<file path="config.mk">
export PLATFORM = asap7
export DESIGN_NAME = cond_wait_sequencer
export DESIGN_NICKNAME = d
export VERILOG_FILES = /design/src/rtl/cond_wait_sequencer.sv
export SDC_FILE = /design/constraint.sdc
export NUM_CORES = 1
export LEC_CHECK = 0
export ABC_AREA = 0
export CORE_UTILIZATION = 30
export CORNER = TC
export DETAILED_ROUTE_END_ITERATION = 10
export DONT_BUFFER_PORTS = 1
export GPL_ROUTABILITY_DRIVEN = 0
export RECOVER_POWER = 50
export SLEW_MARGIN = 15
export SYNTH_ARGS = -nofsm -noshare
export SYNTH_HDL_FRONTEND = slang
export SYNTH_SLANG_ARGS = --single-unit
</file>
<file path="constraint.sdc">
# times in ps, capacitances in fF
create_clock -name clk -period 680 [get_ports clk]
set_clock_uncertainty 5 [all_clocks]
set_input_delay 68 -clock clk [delete_from_list [all_inputs] [get_ports clk]]
set_output_delay 68 -clock clk [all_outputs]
set_load 1 [all_outputs]
</file>
<file path="src/rtl/cond_wait_sequencer.sv">
// Purpose : steps through a programmable list of conditions over signed registers a/b/c,
//           pulsing cont per step, waiting for the condition, then idling GAP cycles.
// Latency : cont (ARM) -> step_done no earlier than 1 cycle; register write visible next cycle.
// Backpr. : none; a step that stays false for TIMEOUT WAIT cycles ends the run in TOUT.
// Ports   : clk/rst (async, active-high); start; cfg_we/cfg_idx/cfg_code program the table
//           while idle; wr_en/wr_sel/wr_data write a/b/c (sel 3 = no write); a_q/b_q/c_q
//           register values; cont/step_done pulses; busy/done/timeout_err levels; step_idx.
module cond_wait_sequencer #(
  parameter int WIDTH   = 32,
  parameter int NSTEPS  = 3,
  parameter int GAP     = 10,
  parameter int TIMEOUT = 1023
) (
  input  logic             clk,
  input  logic             rst,
  input  logic             start,
  input  logic             cfg_we,
  input  logic [2:0]       cfg_idx,
  input  logic [2:0]       cfg_code,
  input  logic             wr_en,
  input  logic [1:0]       wr_sel,
  input  logic [WIDTH-1:0] wr_data,
  output logic [WIDTH-1:0] a_q,
  output logic [WIDTH-1:0] b_q,
  output logic [WIDTH-1:0] c_q,
  output logic             cont,
  output logic             busy,
  output logic [2:0]       step_idx,
  output logic             step_done,
  output logic             done,
  output logic             timeout_err
);

  typedef enum logic [2:0] {ST_IDLE, ST_ARM, ST_WAIT, ST_GAP, ST_DONE, ST_TOUT} state_t;

  // Counters only need to reach TIMEOUT-1 / GAP-1 before the state moves on.
  localparam int CW = (TIMEOUT > 1) ? $clog2(TIMEOUT) : 1;
  localparam int GW = (GAP > 1) ? $clog2(GAP) : 1;
  localparam logic [CW-1:0] WAIT_LAST = CW'(TIMEOUT - 1);
  localparam logic [GW-1:0] GAP_LAST  = GW'((GAP > 0) ? GAP - 1 : 0);
  localparam logic [2:0]    STEP_LAST = 3'(NSTEPS - 1);

  state_t          state, state_d;
  logic [CW-1:0]   wait_cnt;
  logic [GW-1:0]   gap_cnt;
  logic [2:0]      codes [0:7];
  logic [2:0]      cur_code;
  logic            cond_ok;
  logic            last_step;
  logic            idle_like;

  // Sign-extend to WIDTH+1 so a+b can never wrap.
  logic signed [WIDTH:0] ax, bx, cx, sum;
  assign ax  = $signed({a_q[WIDTH-1], a_q});
  assign bx  = $signed({b_q[WIDTH-1], b_q});
  assign cx  = $signed({c_q[WIDTH-1], c_q});
  assign sum = ax + bx;

  assign cur_code  = codes[step_idx];
  assign last_step = (step_idx == STEP_LAST);
  assign idle_like = (state == ST_IDLE) || (state == ST_DONE) || (state == ST_TOUT);

  always_comb begin
    cond_ok = 1'b0;
    case (cur_code)
      3'd0:    cond_ok = (ax > bx);
      3'd1:    cond_ok = (sum < cx);
      3'd2:    cond_ok = (ax < bx) && (bx > cx);
      3'd3:    cond_ok = (ax == bx);
      3'd4:    cond_ok = (c_q != '0);
      3'd5:    cond_ok = 1'b1;
      default: cond_ok = 1'b0;
    endcase
  end

  // Shared registers: written in any state.
  always_ff @(posedge clk or posedge rst) begin
    if (rst) begin
      a_q <= '0;
      b_q <= '0;
      c_q <= '0;
    end else if (wr_en) begin
      case (wr_sel)
        2'd0:    a_q <= wr_data;
        2'd1:    b_q <= wr_data;
        2'd2:    c_q <= wr_data;
        default: ;
      endcase
    end
  end

  // Condition table; writes beyond the program length are dropped.
  always_ff @(posedge clk or posedge rst) begin
    if (rst) begin
      for (int i = 0; i < 8; i++) codes[i] <= 3'd5;
      codes[0] <= 3'd0;
      codes[1] <= 3'd1;
      codes[2] <= 3'd2;
    end else if (cfg_we && !busy && ({1'b0, cfg_idx} < 4'(NSTEPS))) begin
      codes[cfg_idx] <= cfg_code;
    end
  end

  always_ff @(posedge clk or posedge rst) begin
    if (rst) state <= ST_IDLE;
    else     state <= state_d;
  end

  always_comb begin
    state_d   = state;
    cont      = 1'b0;
    step_done = 1'b0;
    case (state)
      ST_IDLE, ST_DONE, ST_TOUT: begin
        if (start) state_d = ST_ARM;
      end
      ST_ARM: begin
        cont    = 1'b1;
        state_d = ST_WAIT;
      end
      ST_WAIT: begin
        if (cond_ok) begin
          step_done = 1'b1;
          if (GAP == 0) state_d = last_step ? ST_DONE : ST_ARM;
          else          state_d = ST_GAP;
        end else if (wait_cnt == WAIT_LAST) begin
          state_d = ST_TOUT;
        end
      end
      ST_GAP: begin
        if (gap_cnt == GAP_LAST) state_d = last_step ? ST_DONE : ST_ARM;
      end
      default: state_d = ST_IDLE;
    endcase
  end

  always_ff @(posedge clk or posedge rst) begin
    if (rst) begin
      step_idx <= 3'd0;
      wait_cnt <= '0;
      gap_cnt  <= '0;
    end else begin
      // Re-arming from WAIT/GAP means the next step; from idle it means a fresh run.
      if (idle_like && start)    step_idx <= 3'd0;
      else if (state_d == ST_ARM) step_idx <= step_idx + 3'd1;

      if (state == ST_ARM)       wait_cnt <= '0;
      else if (state == ST_WAIT) wait_cnt <= wait_cnt + CW'(1);

      if (state == ST_GAP) gap_cnt <= gap_cnt + GW'(1);
      else                 gap_cnt <= '0;
    end
  end

  assign busy        = (state == ST_ARM) || (state == ST_WAIT) || (state == ST_GAP);
  assign done        = (state == ST_DONE);
  assign timeout_err = (state == ST_TOUT);

endmodule

</file>
==> results of run 1 <==
## repair_timing
item	4_1_cts	5_1_grt
gates resized for setup	6	0
pin swaps	12	5
setup buffers	28	5
endpoints found under the setup margin	2	3
hold buffers	61	4
endpoints found under the hold margin	124	10
## cells by family (layout without fill, tap and decap cells)
family,count (synthesis),in the layout,share of synthesized area (%)
AOI/OAI and AO/OA,325,325,25.0
adders and majority gates,41,41,3.54
xor gates and xnor gates,98,98,10.2
other,1,125,0.0280
and+or+nand+nor,382,382,22.8
buffers and inverters,221,338,8.11
DFF,125,125,30.3
## how the worst max path moves through the flow
stage          cells past startpoint                       to                 from  slack (ps)
2_1_floorplan                     19  step_idx[0]$_DFFE_PP0P_  b_q[23]$_DFFE_PP0P_          23
3_3_place_gp                      18  step_idx[0]$_DFFE_PP0P_  a_q[18]$_DFFE_PP0P_          19
3_5_place_dp                      18  step_idx[0]$_DFFE_PP0P_  a_q[18]$_DFFE_PP0P_          10
4_1_cts                           18                step_done  a_q[13]$_DFFE_PP0P_         -51
5_1_grt                           18                step_done   a_q[4]$_DFFE_PP0P_         -70
6_report                          18                step_done   a_q[4]$_DFFE_PP0P_         -47
## synth_stat cells, types with 2 or more instances
master / instances / share of area [%]
AND2x2: 47 / 2.6
AND3x1: 24 / 1.3
AND4x1: 29 / 1.9
AND5x1: 11 / 0.82
AO211x2: 9 / 1.3
AO21x1: 39 / 2.2
AO221x1: 15 / 1.4
AO22x1: 21 / 1.8
AO31x2: 2 / 0.30
AO32x1: 4 / 0.30
AOI211x1: 5 / 0.56
AOI21x1: 11 / 0.82
AOI221x1: 2 / 0.26
AOI22x1: 12 / 1.1
BUFx2: 58 / 2.7
BUFx3: 23 / 1.3
BUFx6f: 2 / 0.19
DFFASRHQNx1: 125 / 30
FAx1: 2 / 0.26
INVx1: 136 / 3.8
MAJx2: 39 / 3.3
NAND2x1: 162 / 9.1
NAND3x1: 3 / 0.31
NOR2x1: 15 / 0.84
NOR3x1: 6 / 0.62
OA211x2: 25 / 1.9
OA21x2: 139 / 9.1
OA221x2: 3 / 0.45
OA222x2: 4 / 0.45
OA22x2: 8 / 0.75
OA31x2: 3 / 0.42
OAI21x1: 12 / 0.90
OAI22x1: 6 / 0.56
OR2x2: 30 / 1.7
OR3x1: 27 / 1.5
OR4x1: 22 / 1.4
XNOR2x1: 14 / 1.6
XNOR2x2: 39 / 4.0
XOR2x2: 45 / 4.6
## sequential cells by signal, indices dropped and copies added, names as in the netlist
name,flops
c_q,32
wait_cnt,10
a_q,32
codes,9
gap_cnt,4
b_q,32
state,3
step_idx,3
## per-layer routing
metal  vias to the layer above  global-route usage [%]  share of wire [%]
M1                        4404                       -                  -
M2                        6751                    17.5                 38
M3                         691                    15.5                 48
M4                         109                    3.57                 11
M5                           2                    2.51                3.6
M6                           0                       0                  0
M7                           -                       0                  0
## metrics by stage
stage | TNS (ps) | setup WS, ps | util, %
global route | -74.5 | -69.7 | 35.0
floorplan | 0 | 23.0 | -
detailed placement | 0 | 10.4 | 32.2
global placement | 0 | 19.3 | 32.2
finish | -47.1 | -47.1 | 35.0
CTS | -50.8 | -50.8 | 34.9
## power by group
| part | internal, mW | switching [mW] | total (mW) |
|---|---|---|---|
| logic | 0.375 | 0.337 | 0.712 |
| registers | 0.253 | 0.0632 | 0.316 |
| clock network | 0.179 | 0.120 | 0.299 |
| total | 0.807 | 0.520 | 1.33 |
## area by class of cell
cell class	instances	area [um2]	share of cell area [%]
tie cells	125	5.47	3.03
flip-flops and latches	125	47.4	26.2
repair buffers	169	13.8	7.62
multi-input cells	846	96.2	53.2
inverters	137	6.04	3.34
clock inverters	14	1.59	0.879
well taps	168	4.90	2.71
clock buffers	18	5.38	2.98
==> flow_metrics.tcl, run 1 <==
set metrics [dict create \
    power_leakage_nw 130 \
    final_area_um2 181 \
    peakVddDrop_uv 2110 \
    drtIter0Drc 282 \
    grt_first_pass_wirelength_um 6020 \
    holdPathStages 2 \
    netlist_area_um2 156 \
    crit_arrival_ps 654 \
    grt-ovfl-total 0 \
    layout.cells.non_filler 1602 \
    path_class "reg2out" \
    worstSetupStartpointType "register" \
    start_util_pct 30.3 \
    fillers 2446 \
    period_share_pct 107 \
    dpl.cell_count 1472 \
    synthFlopType "DFFASRHQNx1" \
    grt_usage_pct 7.97 \
    ys_ff_latch 125 \
    ant_nets 0 \
    core_area_um2 516 \
    die_h_um 24.8 \
    slew_violations 128 \
    rsz0062_at_grt "yes" \
    fp.dieArea_um2 616 \
    path_cells "XOR2x2, AND4x1, AO211x2, AO22x1, OA21x2, AO21x1, MAJx2, MAJx2, FAx1, BUFx3, NAND2x2, OAI21x1, AND3x1, AND5x1, AND2x2, OR3x2, AND2x4, INVx4" \
    avgSynthCellArea_um2 0.131 \
    clkSlewWorstSetupHoldPaths_ps 13 \
    routed_wirelength_um 4030 \
    portBuffers 0 \
    synthDistinctLibCells 53 \
    r2r_end "step_idx[0]$_DFFE_PP0P_" \
    maxCapViolations 0 \
    required_ps 607 \
    grt_pass1_vias 10600 \
    ioPinCount 149 \
    layout_common_cells "NAND2x1, OA21x2, INVx1, DFFASRHQNx1, TIEHIx1" \
    crit_slowest_cell "DFFASRHQNx1" \
    wl_m2_um 1530 \
    path_buf_inv 2 \
    dr_wl_m4_um 427 \
    ff2ff_setup_slack_ps 12 \
    status "finished, violations left" \
    clockBufferDepth 2 \
    vias 12000 \
    hold_end "c_q[16]$_DFFE_PP0P_" \
    hold_slack_ps 7.18 \
    hpwl_um 3150 \
    htree_num_levels 4 \
    numCtsBuffers 17 \
    syn_to_final_growth_pct 15.7 \
    ys_warn_count 1 \
    cts_tree "done" \
    worstPathMaxFanout 5 \
    layout_setup_ws_ps -47.1 \
    wl_per_cell_um 2.52 \
    n_antenna_cell 0 \
    row_count 84 \
    grt_start_max_net_pins 65 \
    power-per-cell-area_nw_per_um2 7340 \
    drt-vias-per-instance 7.46 \
    dpl_cell_area_um2 166 \
    critPathMaxStageDelay_ps 78 \
    cp-end-kind "primary output" \
    hold_viol_final 0 \
    tightest_slew_ps 335 \
    clock.fmax_mhz 1380 \
    die_x_um 24.8 \
    ys_seq_area_share_pct 30.3 \
    dr.pass1.iters 4 \
    setup_viol 1 \
    cts_sinks 125 \
    root_buffer "BUFx8" \
    hp-start "wr_data[16]" \
    finalCriticalPeriod_ps 727 \
    r2r-start "a_q[4]$_DFFE_PP0P_" \
    hp-class "in2reg" \
    violations "slew limit, setup timing" \
    drc 0 \
    finalPower_mw 1.33 \
    nNetsFinal 1468 \
    syn_inst 1193 \
    crit_top_cell "MAJx2" \
    path_delay_family "simple AND/OR/NAND/NOR gates" \
    final_common_cell "NAND2x1" \
    relSlewSlack_pct -4.58 \
    drive_gt1_share_pct 42.4 \
    worstSkewPairLatency_ps 91 \
    reg2regPathDepth 20 \
    async_flop_share_pct 100 \
    m3WireLength_um 1940 \
]
(Power assumes the default switching activity.)
==> inputs of run 2 (changes only) <==
- SETUP_SLACK_MARGIN: unset -> 40.0
==> run 2 against run 1 <==
The flow finishes with violations (capacitance limit, slew limit, setup timing). Die area did not move. Final cell count barely moved. Sequential share of layout area fell by 0.082 points. Core utilization rose by 0.11 points. Critical endpoint unchanged.
==> flow_metrics.tcl, run 2 (synthesis results as in run 1) <==
set metrics [dict create \
    status "finished, violations left" \
    violations "capacitance limit, slew limit, setup timing" \
    preCtsSetupSlack_ps 14.6 \
    required_ps 607 \
    die_x_um 24.8 \
    dpl_cell_area_um2 166 \
    maxUsedRoutingLayer "M5" \
    worstPathMaxFanout 4 \
    slew_violations 177 \
    power-per-cell-area_nw_per_um2 7440 \
    crit_slowest_cell "DFFASRHQNx1" \
    n_antenna_cell 0 \
    ant_nets 0 \
    row_count 84 \
    setup_viol 2 \
    root_buffer "BUFx8" \
    grt_usage_pct 7.97 \
    final_common_cell "NAND2x1" \
    start_util_pct 30.3 \
    hold_slack_ps 3.70 \
    drc 0 \
    path_cells "BUFx3, OAI22x1, AO22x1, OA211x2, OR4x1, OA21x2, AO21x1, MAJx2, MAJx2, FAx1, OR3x1, OAI21x1, AND3x1, AND5x1, AND2x2, OR3x2, AND2x4, INVx3" \
    clock.fmax_mhz 1370 \
    final_area_um2 181 \
    crit_arrival_ps 658 \
    period_share_pct 107 \
    path_delay_family "simple AND/OR/NAND/NOR gates" \
    ioPinCount 149 \
    path_buf_inv 2 \
    cts_sinks 125 \
    core_area_um2 516 \
    tightest_slew_ps 459 \
    vias 11900 \
    worstSkewPairLatency_ps 87 \
    layout_setup_ws_ps -50.7 \
    finalCriticalPeriod_ps 731 \
    drt-vias-per-instance 7.42 \
    crit_cells 18 \
    cts_tree "done" \
    hpwl_um 3120 \
    hp-class "in2reg" \
    m3WireLength_um 1970 \
    grt_pass1_vias 10600 \
    peakVddDrop_uv 1990 \
    worstSetupStartpointType "register" \
    layout_common_cells "NAND2x1, OA21x2, INVx1, DFFASRHQNx1, TIEHIx1" \
    reg2regPathDepth 21 \
    hold_viol_final 0 \
    grt_start_max_net_pins 65 \
    numCtsBuffers 17 \
    htree_num_levels 4 \
    drive_gt1_share_pct 42.8 \
    cp-end-kind "primary output" \
    syn_to_final_growth_pct 16.1 \
    rsz0062_at_grt "yes" \
    clkSlewWorstSetupHoldPaths_ps 13 \
    dr.pass1.iters 4 \
    dr_wl_m4_um 402 \
    finalPower_mw 1.35 \
    critPathMaxStageDelay_ps 68 \
    clockBufferDepth 2 \
    wl_m2_um 1570 \
    reg_top3 "a_q x32, b_q x32, c_q x32" \
    nNetsFinal 1467 \
    maxCapViolations 1 \
    power_leakage_nw 132 \
    fp.dieArea_um2 616 \
    wl_per_cell_um 2.53 \
    routed_wirelength_um 4050 \
    die_h_um 24.8 \
    relSlewSlack_pct -43.5 \
    drtIter0Drc 217 \
    holdPathStages 2 \
    portBuffers 0 \
    grt_first_pass_wirelength_um 6030 \
    crit_top_cell "MAJx2" \
    grt-ovfl-total 0 \
    path_class "reg2out" \
]
## run 2: cell types whose count changed in the layout (fill, tap and decap cells not counted), moves of 2 or more
cell    before  now
BUFx2       71   49
INVx5        3    1
AO22x2       1    4
INVx6        4    2
INVx2        0    2
BUFx10       0    3
BUFx3       99  119
INVx3        2    5
INVx1      136  134
AO22x1      21   18
## run 2: per-layer routing
metal | up-vias | global-route usage (%)
M3 | 618 | 15.9
M7 | - | 0
M2 | 6742 | 17.5
M1 | 4400 | -
M5 | 0 | 1.82
M4 | 112 | 3.79
M6 | 0 | 0
## run 2: what timing repair did
item,in CTS,in global routing
pin swaps,14,13
hold endpoints to repair,127,8
setup endpoints to repair,4,5
setup buffers,48,8
resized for setup,4,7
hold buffers,38,6
## run 2: cell type report
type                            count  area [um2]
Sequential cell                   125        47.4
Timing Repair Buffer              168        14.0
Tap cell                          168        4.90
Inverter                          137        6.05
Tie cell                          125        5.47
Fill cell                        2401         334
Clock buffer                       21        6.09
Multi-Input combinational cell    846        96.4
Clock inverter                     11       0.977
## run 2: worst reg2reg max path, stage delays in order, from the launching register on
cell,delay [ps]
DFFASRHQNx1,68
BUFx3,29
OAI22x1,14
AO22x1,29
OA211x2,35
OR4x1,37
OA21x2,27
AO21x1,26
MAJx2,28
MAJx2,28
FAx1,57
OR3x1,42
OAI21x1,13
AND3x1,30
AND5x1,39
AND2x2,22
OR3x2,19
BUFx3,17
BUFx3,16
AND3x4,29
AND5x2,33
AO21x2,17
## run 2: worst paths after layout
kind                                       startpoint                       to  slack [ps]
max in group asynchronous                         rst      b_q[17]$_DFFE_PP0P_         342
worst max-delay path              a_q[22]$_DFFE_PP0P_                step_done         -51
worst min register to register  codes[17]$_DFFE_PP0P_    codes[17]$_DFFE_PP0P_          65
worst min-delay path                      wr_data[21]      c_q[21]$_DFFE_PP0P_           4
min in group asynchronous                         rst       a_q[1]$_DFFE_PP0P_          86
worst max register to register    a_q[22]$_DFFE_PP0P_  step_idx[0]$_DFFE_PP0P_          -4
## run 2: where the power goes
group          total (mW)  internal [mW]  switching (mW)
combinational       0.721          0.379           0.342
clock               0.313          0.197           0.116
sequential          0.315          0.253          0.0623
## run 2: through the flow
| step | utilization (%) | TNS (ps) | cells |
|---|---|---|---|
| 2_1_floorplan | - | 0 | 1317 |
| 3_3_place_gp | 32.2 | 0 | 1469 |
| 3_5_place_dp | 32.2 | 0 | 1469 |
| 4_1_cts | 34.9 | -49.6 | 1587 |
| 5_1_grt | 35.2 | -88.0 | 1601 |
| 6_report | 35.2 | -54.8 | 1601 |
==> inputs of run 3 (changes only) <==
- REMOVE_ABC_BUFFERS: unset -> 1
- SETUP_SLACK_MARGIN: 40.0 -> 15.0
==> run 3 against run 2 <==
Critical path depth grew 1. Die area unchanged. Clock power decreased by 4%. Count of clock-buffer cells in the layout up 1. The flow finishes with violations (slew limit, setup timing). Global-route usage about the same. Sequential share of layout area about the same.
==> flow_metrics.tcl, run 3 (synthesis results as in run 1) <==
set metrics [dict create \
    drtIter0Drc 278 \
    hpwl_um 3180 \
    final_area_um2 181 \
    die_x_um 24.8 \
    grt_first_pass_wirelength_um 6060 \
    slew_violations 128 \
    power_leakage_nw 132 \
    r2r-start "b_q[13]$_DFFE_PP0P_" \
    clockBufferDepth 2 \
    ioPinCount 149 \
    die_h_um 24.8 \
    path_buf_inv 3 \
    root_buffer "BUFx8" \
    worstPathMaxFanout 4 \
    peakVddDrop_uv 2080 \
    drt-vias-per-instance 7.44 \
    nNetsFinal 1472 \
    hp-class "in2reg" \
    fp.dieArea_um2 616 \
    dpl.cell_count 1474 \
    worstSkewPairLatency_ps 89 \
    vias 11900 \
    crit_arrival_ps 657 \
    clock.fmax_mhz 1370 \
    syn_to_final_growth_pct 16.2 \
    ant_nets 0 \
    grt_start_max_net_pins 82 \
    ff2ff_setup_slack_ps 2 \
    finalPower_mw 1.34 \
    grt-ovfl-total 0 \
    final_common_cell "NAND2x1" \
    critPathMaxStageDelay_ps 69 \
    holdPathStages 2 \
    n_antenna_cell 0 \
    top_usage_layer "M2" \
    hold_viol_final 0 \
    status "finished, violations left" \
    wl_m2_um 1560 \
    use_m2_pct 17.5 \
    drive_gt1_share_pct 42.7 \
    layout_common_cells "NAND2x1, OA21x2, INVx1, DFFASRHQNx1, TIEHIx1" \
    comb_power_share_pct 53.9 \
    layout_setup_ws_ps -49.5 \
    relSlewSlack_pct -26.7 \
    required_ps 607 \
    reg2regPathDepth 21 \
    cp-end-kind "primary output" \
    r2r_end "step_idx[0]$_DFFE_PP0P_" \
    start_util_pct 30.3 \
    row_count 84 \
    setup_viol 1 \
    final_util_pct 35.2 \
    cts_sinks 125 \
    power-per-cell-area_nw_per_um2 7400 \
    htree_num_levels 4 \
    internal-power_uw 825 \
    dr.pass1.iters 4 \
    switching_share_pct 38.5 \
    period_share_pct 107 \
    grt.m4_usage_pct 3.99 \
    routed_wirelength_um 4120 \
    numCtsBuffers 17 \
    clkPwrFrac_pct 22.4 \
    grt_pass1_vias 10600 \
    reg_top3 "a_q x32, b_q x32, c_q x32" \
    hold_end "b_q[2]$_DFFE_PP0P_" \
    portBuffers 0 \
    tightest_slew_ps 405 \
    path_class "reg2out" \
    seq_power_share_pct 23.6 \
    path_delay_family "simple AND/OR/NAND/NOR gates" \
    core_area_um2 516 \
    crit_slowest_cell "DFFASRHQNx1" \
    finalCriticalPeriod_ps 730 \
    maxCapViolations 0 \
    wl_per_cell_um 2.57 \
    grtUsagem3_pct 15.8 \
    violations "slew limit, setup timing" \
    p_switching_uw 516 \
    layout.cells.non_filler 1605 \
    path_cells "BUFx3, XNOR2x1, AO211x2, NAND2x2, OR4x1, OA21x2, AO21x1, MAJx2, MAJx2, FAx1, BUFx3, NAND2x2, OAI21x1, AND3x1, AND5x1, AND2x2, OR3x2, AND2x4, INVx3" \
    rsz0062_at_grt "yes" \
    dr_wl_m4_um 462 \
    hp-start "wr_data[2]" \
    hold_slack_ps 3.18 \
    cts_tree "done" \
    worstSetupStartpointType "register" \
    clkSlewWorstSetupHoldPaths_ps 14 \
    dpl_cell_area_um2 166 \
    m3WireLength_um 1980 \
    grt_usage_pct 8.00 \
    drc 0 \
]
-- run 3: cell count changes in the layout (fill, tap and decap cells not counted), sizes merged --
cell	change
INV	-2
BUF	+6
-- run 3: layout make-up --
class / instances / area, um2
Clock buffer: 22 / 6.01
Clock inverter: 9 / 0.744
Fill cell: 2433 / 334
Inverter: 137 / 6.04
Multi-Input combinational cell: 846 / 96.4
Sequential cell: 125 / 47.4
Tap cell: 168 / 4.90
Tie cell: 125 / 5.47
Timing Repair Buffer: 173 / 14.5
-- run 3: worst register-to-register path, stage delays in order (launching register included) --
cell         delay [ps]
DFFASRHQNx1          69
BUFx3                28
XNOR2x1              24
AO211x2              32
NAND2x2              12
OR4x1                38
OA21x2               28
AO21x1               28
MAJx2                31
MAJx2                30
FAx1                 50
BUFx3                30
NAND2x2               9
OAI21x1              17
AND3x1               30
AND5x1               41
AND2x2               22
OR3x2                18
BUFx3                18
AND3x4               29
AND5x2               42
AO21x2               17
-- run 3: layer usage --
layer	up-vias	part of all wire [%]
M4	108	11
M5	0	3.0
M6	0	0
M7	-	0
M1	4405	-
M3	651	48
M2	6772	38
-- run 3: power groups by stage --
stage | Combinational [mW] | Sequential (mW) | Clock (mW)
CTS | 0.712 | 0.317 | 0.304
global placement | 0.675 | 0.323 | 0
floorplan | 0.556 | 0.332 | 0
detailed placement | 0.678 | 0.325 | 0
global route | 0.756 | 0.321 | 0.313
finish | 0.724 | 0.317 | 0.301
-- run 3: worst max-delay path by stage --
stage / from / to / slack [ps] / cells after the start
floorplan: b_q[2]$_DFFE_PP0P_ / step_idx[0]$_DFFE_PP0P_ / 9 / 18
global placement: b_q[21]$_DFFE_PP0P_ / step_idx[0]$_DFFE_PP0P_ / 15 / 18
detailed placement: b_q[21]$_DFFE_PP0P_ / step_idx[0]$_DFFE_PP0P_ / 7 / 18
CTS: a_q[24]$_DFFE_PP0P_ / step_done / -49 / 18
global route: a_q[16]$_DFFE_PP0P_ / step_done / -70 / 18
finish: b_q[13]$_DFFE_PP0P_ / step_done / -50 / 19
-- run 3: metrics by stage --
step,setup TNS [ps],worst slack (ps)
4_1_cts,-49.2,-49.2
6_report,-49.5,-49.5
5_1_grt,-84.0,-70.2
3_3_place_gp,0,15.3
2_1_floorplan,0,9.19
3_5_place_dp,0,7.23
-- run 3: what timing repair did --
action / in CTS / in global routing
hold buffers: 38 / 8
resized for setup: 4 / 4
hold endpoints to repair: 147 / 18
setup buffers: 39 / 17
endpoints found under the setup margin: 3 / 4
pin swaps: 14 / 14
